$ cat src/rtl/cur_blk_pingpong.sv
// cur_blk_pingpong: two-bank store for the current motion-estimation block.
// Beats fill the write bank while the ME engine reads the other bank in parallel.
module cur_blk_pingpong #(
  parameter  int BLK_W    = 8,
  parameter  int BLK_H    = 8,
  parameter  int PIX_W    = 8,
  parameter  int BEAT_PIX = 2,
  localparam int NPIX     = BLK_W * BLK_H,
  localparam int BEATS    = NPIX / BEAT_PIX,
  localparam int CW       = (BEATS > 1) ? $clog2(BEATS) : 1
) (
  input  logic                      clk,
  input  logic                      rst,
  input  logic                      pause_in,
  input  logic                      flush,
  input  logic                      in_valid,
  input  logic [BEAT_PIX*PIX_W-1:0] in_data,
  output logic                      in_ready,
  output logic                      blk_valid,
  output logic [NPIX*PIX_W-1:0]     blk_data,
  output logic                      blk_bank,
  input  logic                      blk_release,
  output logic [CW-1:0]             wr_beat,
  output logic [1:0]                banks_full
);

  if (BEATS * BEAT_PIX != NPIX) begin : g_bad_beat
    $error("BEAT_PIX must divide BLK_W*BLK_H");
  end

  logic [PIX_W-1:0] bank_q [2][NPIX];
  logic [PIX_W-1:0] lane [BEAT_PIX];

  logic [1:0]    full_q, full_d;
  logic          wr_bank_q, wr_bank_d;
  logic          rd_bank_q, rd_bank_d;
  logic [CW-1:0] beat_q, beat_d;

  logic can_take;
  logic accept;
  logic last;
  logic rel;

  // Reset only gates the port; internal acceptance never depends on it.
  assign can_take = !pause_in & !full_q[wr_bank_q] & !flush;
  assign in_ready = rst & can_take;
  assign accept   = in_valid & can_take;
  assign last     = (beat_q == CW'(BEATS - 1));
  assign rel      = blk_release & full_q[rd_bank_q];

  assign blk_valid  = full_q[rd_bank_q];
  assign blk_bank   = rd_bank_q;
  assign wr_beat    = beat_q;
  assign banks_full = full_q;

  // Split the beat into pixels; the top field is the lowest pixel index.
  always_comb begin
    lane = '{default: '0};
    for (int j = 0; j < BEAT_PIX; j++) begin
      lane[j] = in_data[(BEAT_PIX-1-j)*PIX_W +: PIX_W];
    end
  end

  // Next-state for beat count, bank ownership and full flags.
  always_comb begin
    beat_d    = beat_q;
    full_d    = full_q;
    wr_bank_d = wr_bank_q;
    rd_bank_d = rd_bank_q;
    if (flush) begin
      beat_d    = '0;
      full_d    = 2'b00;
      wr_bank_d = 1'b0;
      rd_bank_d = 1'b0;
    end else begin
      // A release and a write can only target different banks.
      if (rel) begin
        full_d[rd_bank_q] = 1'b0;
        rd_bank_d         = !rd_bank_q;
      end
      if (accept) begin
        if (last) begin
          full_d[wr_bank_q] = 1'b1;
          wr_bank_d         = !wr_bank_q;
          beat_d            = '0;
        end else begin
          beat_d = beat_q + 1'b1;
        end
      end
    end
  end

  // Control state registers.
  always_ff @(posedge clk or negedge rst) begin
    if (!rst) begin
      beat_q    <= '0;
      full_q    <= 2'b00;
      wr_bank_q <= 1'b0;
      rd_bank_q <= 1'b0;
    end else begin
      beat_q    <= beat_d;
      full_q    <= full_d;
      wr_bank_q <= wr_bank_d;
      rd_bank_q <= rd_bank_d;
    end
  end

  // Pixel storage; flush leaves contents alone.
  always_ff @(posedge clk or negedge rst) begin
    if (!rst) begin
      for (int b = 0; b < 2; b++) begin
        for (int i = 0; i < NPIX; i++) begin
          bank_q[b][i] <= '0;
        end
      end
    end else if (accept) begin
      for (int i = 0; i < NPIX; i++) begin
        if (beat_q == CW'(i / BEAT_PIX)) begin
          bank_q[wr_bank_q][i] <= lane[i % BEAT_PIX];
        end
      end
    end
  end

  // Flatten the read bank; pixel 0 sits in the top field.
  always_comb begin
    blk_data = '0;
    for (int i = 0; i < NPIX; i++) begin
      blk_data[(NPIX-1-i)*PIX_W +: PIX_W] = bank_q[rd_bank_q][i];
    end
  end

endmodule

$ cat config.mk
export PLATFORM = asap7
export DESIGN_NAME = cur_blk_pingpong
export DESIGN_NICKNAME = d
export VERILOG_FILES = /design/src/rtl/cur_blk_pingpong.sv
export SDC_FILE = /design/constraint.sdc
export NUM_CORES = 1
export LEC_CHECK = 0
export ABC_AREA = 1
export BUFFER_PORTS_ARGS = -buffer_cell BUFx4_ASAP7_75t_R
export CAP_MARGIN = 20
export CORE_MARGIN = 1.5
export CORE_UTILIZATION = 40
export CORNER = WC
export DETAILED_ROUTE_END_ITERATION = 16
export PLACE_DENSITY = 0.68
export SLEW_MARGIN = 30
export SYNTH_ARGS = -nofsm -noshare
export SYNTH_HDL_FRONTEND = slang
export SYNTH_SLANG_ARGS = --single-unit
$ cat constraint.sdc
# times in ps, capacitances in fF
create_clock -name clk -period 480 [get_ports clk]
set_input_delay 120 -clock clk [delete_from_list [all_inputs] [get_ports clk]]
set_output_delay 120 -clock clk [all_outputs]
set_load 0.5 [all_outputs]
==> results of run 1 <==
kinds of logic after synthesis:
logic type / count (synthesis)
other cells: 1
buf+inv: 1761
compound gates: 1582
xor+xnor: 1
flops: 1033
simple gates: 2566
sequential cells by signal, summed over array words and instances (netlist names):
signal and cells:
bank_q 1024, wr_beat 5, banks_full 2, blk_bank 1, wr_bank_q 1
worst paths after layout:
kind | start | endpoint | slack, ps | depth (start not counted)
worst min-delay path | rst | bank_q[592]$_DFFE_PN0P_ | 32 | 2
max in group asynchronous | rst | bank_q[13]$_DFFE_PN0P_ | 225 | 5
min in group clk | blk_release | banks_full[0]$_DFF_PN0_ | 39 | 4
worst min register to register | bank_q[521]$_DFFE_PN0P_ | bank_q[521]$_DFFE_PN0P_ | 94 | 3
worst max register to register | wr_bank_q$_DFFE_PN0P_ | bank_q[525]$_DFFE_PN0P_ | -54 | 7
worst max-delay path | blk_bank$_DFFE_PN0P_ | blk_data[359] | -160 | 7
stage by stage:
step / worst slack (ps) / hold WS [ps]
5_1_grt: -178 / 21.9
6_report: -160 / 32.4
3_5_place_dp: -44.1 / 94.9
4_1_cts: -161 / 15.4
3_3_place_gp: -41.9 / 95.0
2_1_floorplan: 0.943 / 91.8
routing by layer:
metal	global-route usage, %	routed length [um]
M7	0	0
M6	0	0
M5	1.52	517
M4	2.80	3350
M3	22.8	13000
M2	28.1	9470
power by group:
group          total, W  switching (W)  internal [W]
Clock           0.00203       0.000772       0.00126
Combinational  0.000436       0.000299      0.000126
Sequential      0.00114     0.00000652       0.00113
worst max-delay path, stage by stage (launching register included):
cell	delay [ps]
DFFASRHQNx1	94
BUFx10	52
BUFx3	38
BUFx12f	33
BUFx12f	44
NOR2x1	20
AO21x1	36
BUFx4	43
repair_timing:
item,CTS,global route
resized for setup,52,60
endpoints found under the setup margin,1437,1535
setup buffers,0,9
cloned,0,4
Yosys cell counts:
master / count
NOR2x1: 525
NOR2x2: 2
AO21x1: 515
BUFx6f: 16
AND3x1: 30
INVx2: 7
TIEHIx1: 1
OA21x2: 1
NAND3x1: 993
NAND2x2: 93
AND2x2: 2
INVx1: 1080
DFFASRHQNx1: 1033
AOI21x1: 4
BUFx12f: 41
OAI21x1: 1059
BUFx2: 390
NAND3x2: 1
XOR2x2: 1
AO22x1: 2
NOR3x1: 2
NAND2x1: 918
BUFx4f: 36
BUFx3: 191
OA211x2: 1
cell type report:
| type | instances | area [sq um] | share of cell area, % |
|---|---|---|---|
| Multi-Input combinational cell | 4149 | 473 | 41.2 |
| Inverter | 1087 | 48.2 | 4.19 |
| Clock buffer | 99 | 34.1 | 2.97 |
| Timing Repair Buffer | 1231 | 141 | 12.3 |
| Tie cell | 1033 | 45.2 | 3.93 |
| Tap cell | 456 | 13.3 | 1.16 |
| Sequential cell | 1033 | 392 | 34.1 |
| Clock inverter | 19 | 2.13 | 0.185 |
==> impl_metrics.ini, run 1 <==
[timing]
setup_repair_after_global_routing_missed_its_margin = true
relSlewSlack_pct = 34.0
period_needed_ps = 640
final_hold_viol_count = 0
finalSetupTns_ps = -87220
timing_max_transition_violations_final = 0
setup_violations = 1443
fmaxAchievable_mhz = 1560
tightest_slew_ps = 211
post-route-period-util_pct = 133
layout_setup_ws_ps = -160
skew_ps = 14.1

[min_path]
min_path_type = primary input to asynchronous set/reset pin

[clock_tree]
clock_tree.buffer_depth = 3
worstSkewPairLatency_ps = 134
cts-hold-fix-buffers = 0
clk_pin_slew_ps = 23
tritoncts = done
h-tree-depth = 3
numClockSinks = 1033
clk_root_buffer_cell = BUFx16f
cts_buffers = 66

[synth]
synthSimpleGateAreaFrac_pct = 31.1
main_combinational_cell_family_by_area_after_synthesis = simple AND/OR/NAND/NOR gates
post_synth_xor_area_fraction_pct = 0.0165
ys_ff_latch = 1033
synth_area_leaders = DFFASRHQNx1 (40%), NAND3x1 (16%), OAI21x1 (13%), NAND2x1 (8.2%), INVx1 (4.8%)
ys_types = 25
synthesis.area_sq_um = 974
ys_seq_area_share_pct = 40.2
synth_compound_area_share_pct = 17.4
syn-mean-instance-area_sq_um = 0.140
synth_top_cell_area_share_pct = 40.2
synthCells = 6944
netlist.top_cell.by_area = DFFASRHQNx1
synthesis.yosys.warnings = 1
post_synth_fa_ha_maj_area_fraction_pct = 0

[critical_path]
critical_path_peak_fanout = 23
setup.worst_path.start_class = flip-flop
critical_path_arrival_ps = 520
critical_path_data_required_time_ps = 360
setup.worst_path.end_class = output port
setup.worst_path.class = flip-flop to output port

[final_layout]
highest_count_cells_in_the_layout_ignoring_fill_and_taps = OAI21x1 (1059), INVx1 (1050), DFFASRHQNx1 (1033), TIEHIx1 (1033), NAND3x1 (993)
final_layout_size_suffix_gt1_share_pct = 17.4
final_net_count = 8623
nFillCells = 11400
area.growth.synth_to_final_pct = 17.9
most_frequent_standard_cell_in_the_layout_excluding_fill_and_tap_cells = OAI21x1
num_antenna_cells = 0
final_cell_area_sq_um = 1150
stdcell_count = 9107
layout.core_utilization_pct = 47.4

[grt]
grt_usage_pct = 11.3
grt_pass1_wl_um = 38300
gr-total-overflow = 0
grt_max_degree = 82
number_of_global_route_vias_before_repair = 60000

[floorplan]
dieWidth_um = 52.3
design.core.area_sq_um = 2420
die_area_sq_um = 2740
initial_utilization_pct = 40.2
num_rows = 182
die_h_um = 52.3
io_pins = 544

[routing]
wire_per_inst_um = 2.89
detail_route.drc_violations = 0
wirelength_um = 26300
drt.antenna.violating_nets = 0
detail_route.iter0.violations = 1522
routed-via-count = 69000
drt_pre_antenna_iters = 5
post_drt_via_cell_ratio = 7.58

[placement]
detailed_place_hpwl_um = 18700
gpl.final_weighted_congestion = 0.580
port_buffers = 543
detailed_place.area_sq_um = 1100
place.detailed.instances = 8964

[pwr]
pd_cells_nw_per_um2 = 3140
highest_ir_drop_seen_on_vdd_mv = 3.01
power_leakage_nw = 13300
finalPower_w = 0.00361

[run_status]
status = finished with violations
failed_checks = setup timing

[run]
drv.max_cap_violation_count = 0
No activity file was read; power rests on OpenSTA's default activity.
==> run 2, diff against run 1 <==
Settings changed: SKIP_LAST_GASP set to 1.
==> run 2 against run 1 <==
Compared with the run above: the run still ends with setup timing unresolved; via count increased by 0.32%; critical path type unchanged; combinational power about the same; fmax increased by 0.78%.
==> impl_metrics.ini, run 2 (synthesized netlist as in run 1, its figures left out) <==
[pwr]
pd_cells_nw_per_um2 = 3130
highest_ir_drop_seen_on_vdd_mv = 3.02
finalPower_w = 0.00361
power_leakage_nw = 13400

[min_path]
min_path_type = primary input to asynchronous set/reset pin

[placement]
gpl.final_weighted_congestion = 0.580
port_buffers = 543
place_worst_setup_slack_ps = -44.1
detailed_place_hpwl_um = 18700
place.detailed.instances = 8964

[timing]
skew_ps = 14.4
layout_setup_ws_ps = -155
relSlewSlack_pct = 31.7
fmaxAchievable_mhz = 1580
period_needed_ps = 635
final_hold_viol_count = 0
timing_max_transition_violations_final = 0
post-route-period-util_pct = 132
setup_repair_after_global_routing_missed_its_margin = true
setup_violations = 1450
tightest_slew_ps = 219
finalSetupTns_ps = -87071

[final_layout]
layout.core_utilization_pct = 47.5
num_antenna_cells = 0
stdcell_count = 9126
most_frequent_standard_cell_in_the_layout_excluding_fill_and_tap_cells = OAI21x1
area.growth.synth_to_final_pct = 18.2
final_layout_size_suffix_gt1_share_pct = 17.5
highest_count_cells_in_the_layout_ignoring_fill_and_taps = OAI21x1 (1059), INVx1 (1050), DFFASRHQNx1 (1033), TIEHIx1 (1033), NAND3x1 (993)
final_net_count = 8642
nFillCells = 11400
register_with_the_highest_flop_count = bank_q
largest_reg_flops = 1024

[critical_path]
critical_path_data_required_time_ps = 360
setup.worst_path.end_class = output port
longest_individual_stage_delay_on_the_worst_path_ps = 108
critical_path_peak_fanout = 23
worst_setup_path_startpoint = blk_bank$_DFFE_PN0P_
cpLargestDelayFamily = buffers and inverters
critical_path.n_buffers_inverters = 4
critPathMostFrequentCell = BUFx10
cp_cell_sequence = BUFx10 -> BUFx12f -> BUFx10 -> NOR2x1 -> AO21x1 -> BUFx4
setup.worst_path.start_class = flip-flop
critical_path_arrival_ps = 515
setup.worst_path.class = flip-flop to output port
cpMaxStageDelayCell = DFFASRHQNx1
reg2reg_from = wr_bank_q$_DFFE_PN0P_

[routing]
post_drt_via_cell_ratio = 7.59
drt_pre_antenna_iters = 6
wirelength_um = 26600
wire_per_inst_um = 2.91
routed-via-count = 69200
detail_route.drc_violations = 0
drt.antenna.violating_nets = 0
detail_route.iter0.violations = 1539

[run_status]
status = finished with violations
failed_checks = setup timing

[clock_tree]
worstSkewPairLatency_ps = 134
clock_tree.buffer_depth = 3
clk_root_buffer_cell = BUFx16f
tritoncts = done
cts_buffers = 66
numClockSinks = 1033
clk_pin_slew_ps = 22
h-tree-depth = 3
cts-hold-fix-buffers = 0

[grt]
gr-total-overflow = 0
top_usage_layer = M2
grt_pass1_wl_um = 38300
grtUsagem2_pct = 28.1
grt.m4_usage_pct = 2.80
global_route.usage.m3_pct = 22.7
number_of_global_route_vias_before_repair = 60000
grt_usage_pct = 11.3
grt_max_degree = 82

[floorplan]
io_pins = 544
num_rows = 182
design.core.area_sq_um = 2420
initial_utilization_pct = 40.2
die_area_sq_um = 2740
die_h_um = 52.3
dieWidth_um = 52.3

[run]
drv.max_cap_violation_count = 0
run 2: cell count changes in the layout (fill, tap and decap cells not counted), sizes merged:
cell	change
BUF	+19
run 2: path summary, 6_finish.rpt:
| kind | end | slack, ps | cells after the start |
|---|---|---|---|
| worst min-delay path | bank_q[592]$_DFFE_PN0P_ | 34 | 2 |
| max in group asynchronous | bank_q[13]$_DFFE_PN0P_ | 222 | 5 |
| min in group clk | banks_full[0]$_DFF_PN0_ | 39 | 4 |
| worst min register to register | bank_q[521]$_DFFE_PN0P_ | 94 | 3 |
| worst max-delay path | blk_data[124] | -155 | 6 |
| worst max register to register | bank_q[525]$_DFFE_PN0P_ | -56 | 7 |
run 2: worst reg2reg max path, stage by stage, from the launching register on:
cell         delay [ps]
DFFASRHQNx1         122
BUFx3                60
INVx1                56
NOR3x2               45
BUFx6f               43
BUFx5                66
NAND2x2              87
OAI21x1              40
run 2: metal layers:
layer  up-vias  wire [um]
M3        4916      13100
M2       39800       9600
M1       24000          -
M5           4        529
M7           -          3
M6           2          6
M4         445       3360
run 2: final cells by class:
class	count	area, sq um	share of cell area, %
timing repair buffer	1250	145	12.5
multi-input combinational	4149	473	41.1
clock buffer	99	34.1	2.96
tie	1033	45.2	3.92
tap	456	13.3	1.15
clock inverter	19	2.13	0.185
inverter	1087	48.2	4.18
sequential	1033	392	34.0
run 2: repair_timing:
item | CTS | global route
setup endpoints to repair | 1437 | 1535
resized for setup | 36 | 111
gates cloned | 0 | 19
setup buffers | 0 | 15
run 2: where the power goes:
part	switching, W	internal [W]	leakage [nW]
clock network	0.000775	0.00126	782
logic	0.000300	0.000125	10800
registers	0.00000651	0.00113	1860
total	0.00108	0.00251	13400
run 2: stage by stage:
| stage | instance area (sq um) | hold slack, ps |
|---|---|---|
| after floorplan | 1020 | 91.8 |
| after global placement | 1100 | 95.0 |
| after detailed placement | 1100 | 94.9 |
| after CTS | 1140 | 15.4 |
| after global routing | 1150 | 21.9 |
| final | 1150 | 34.1 |
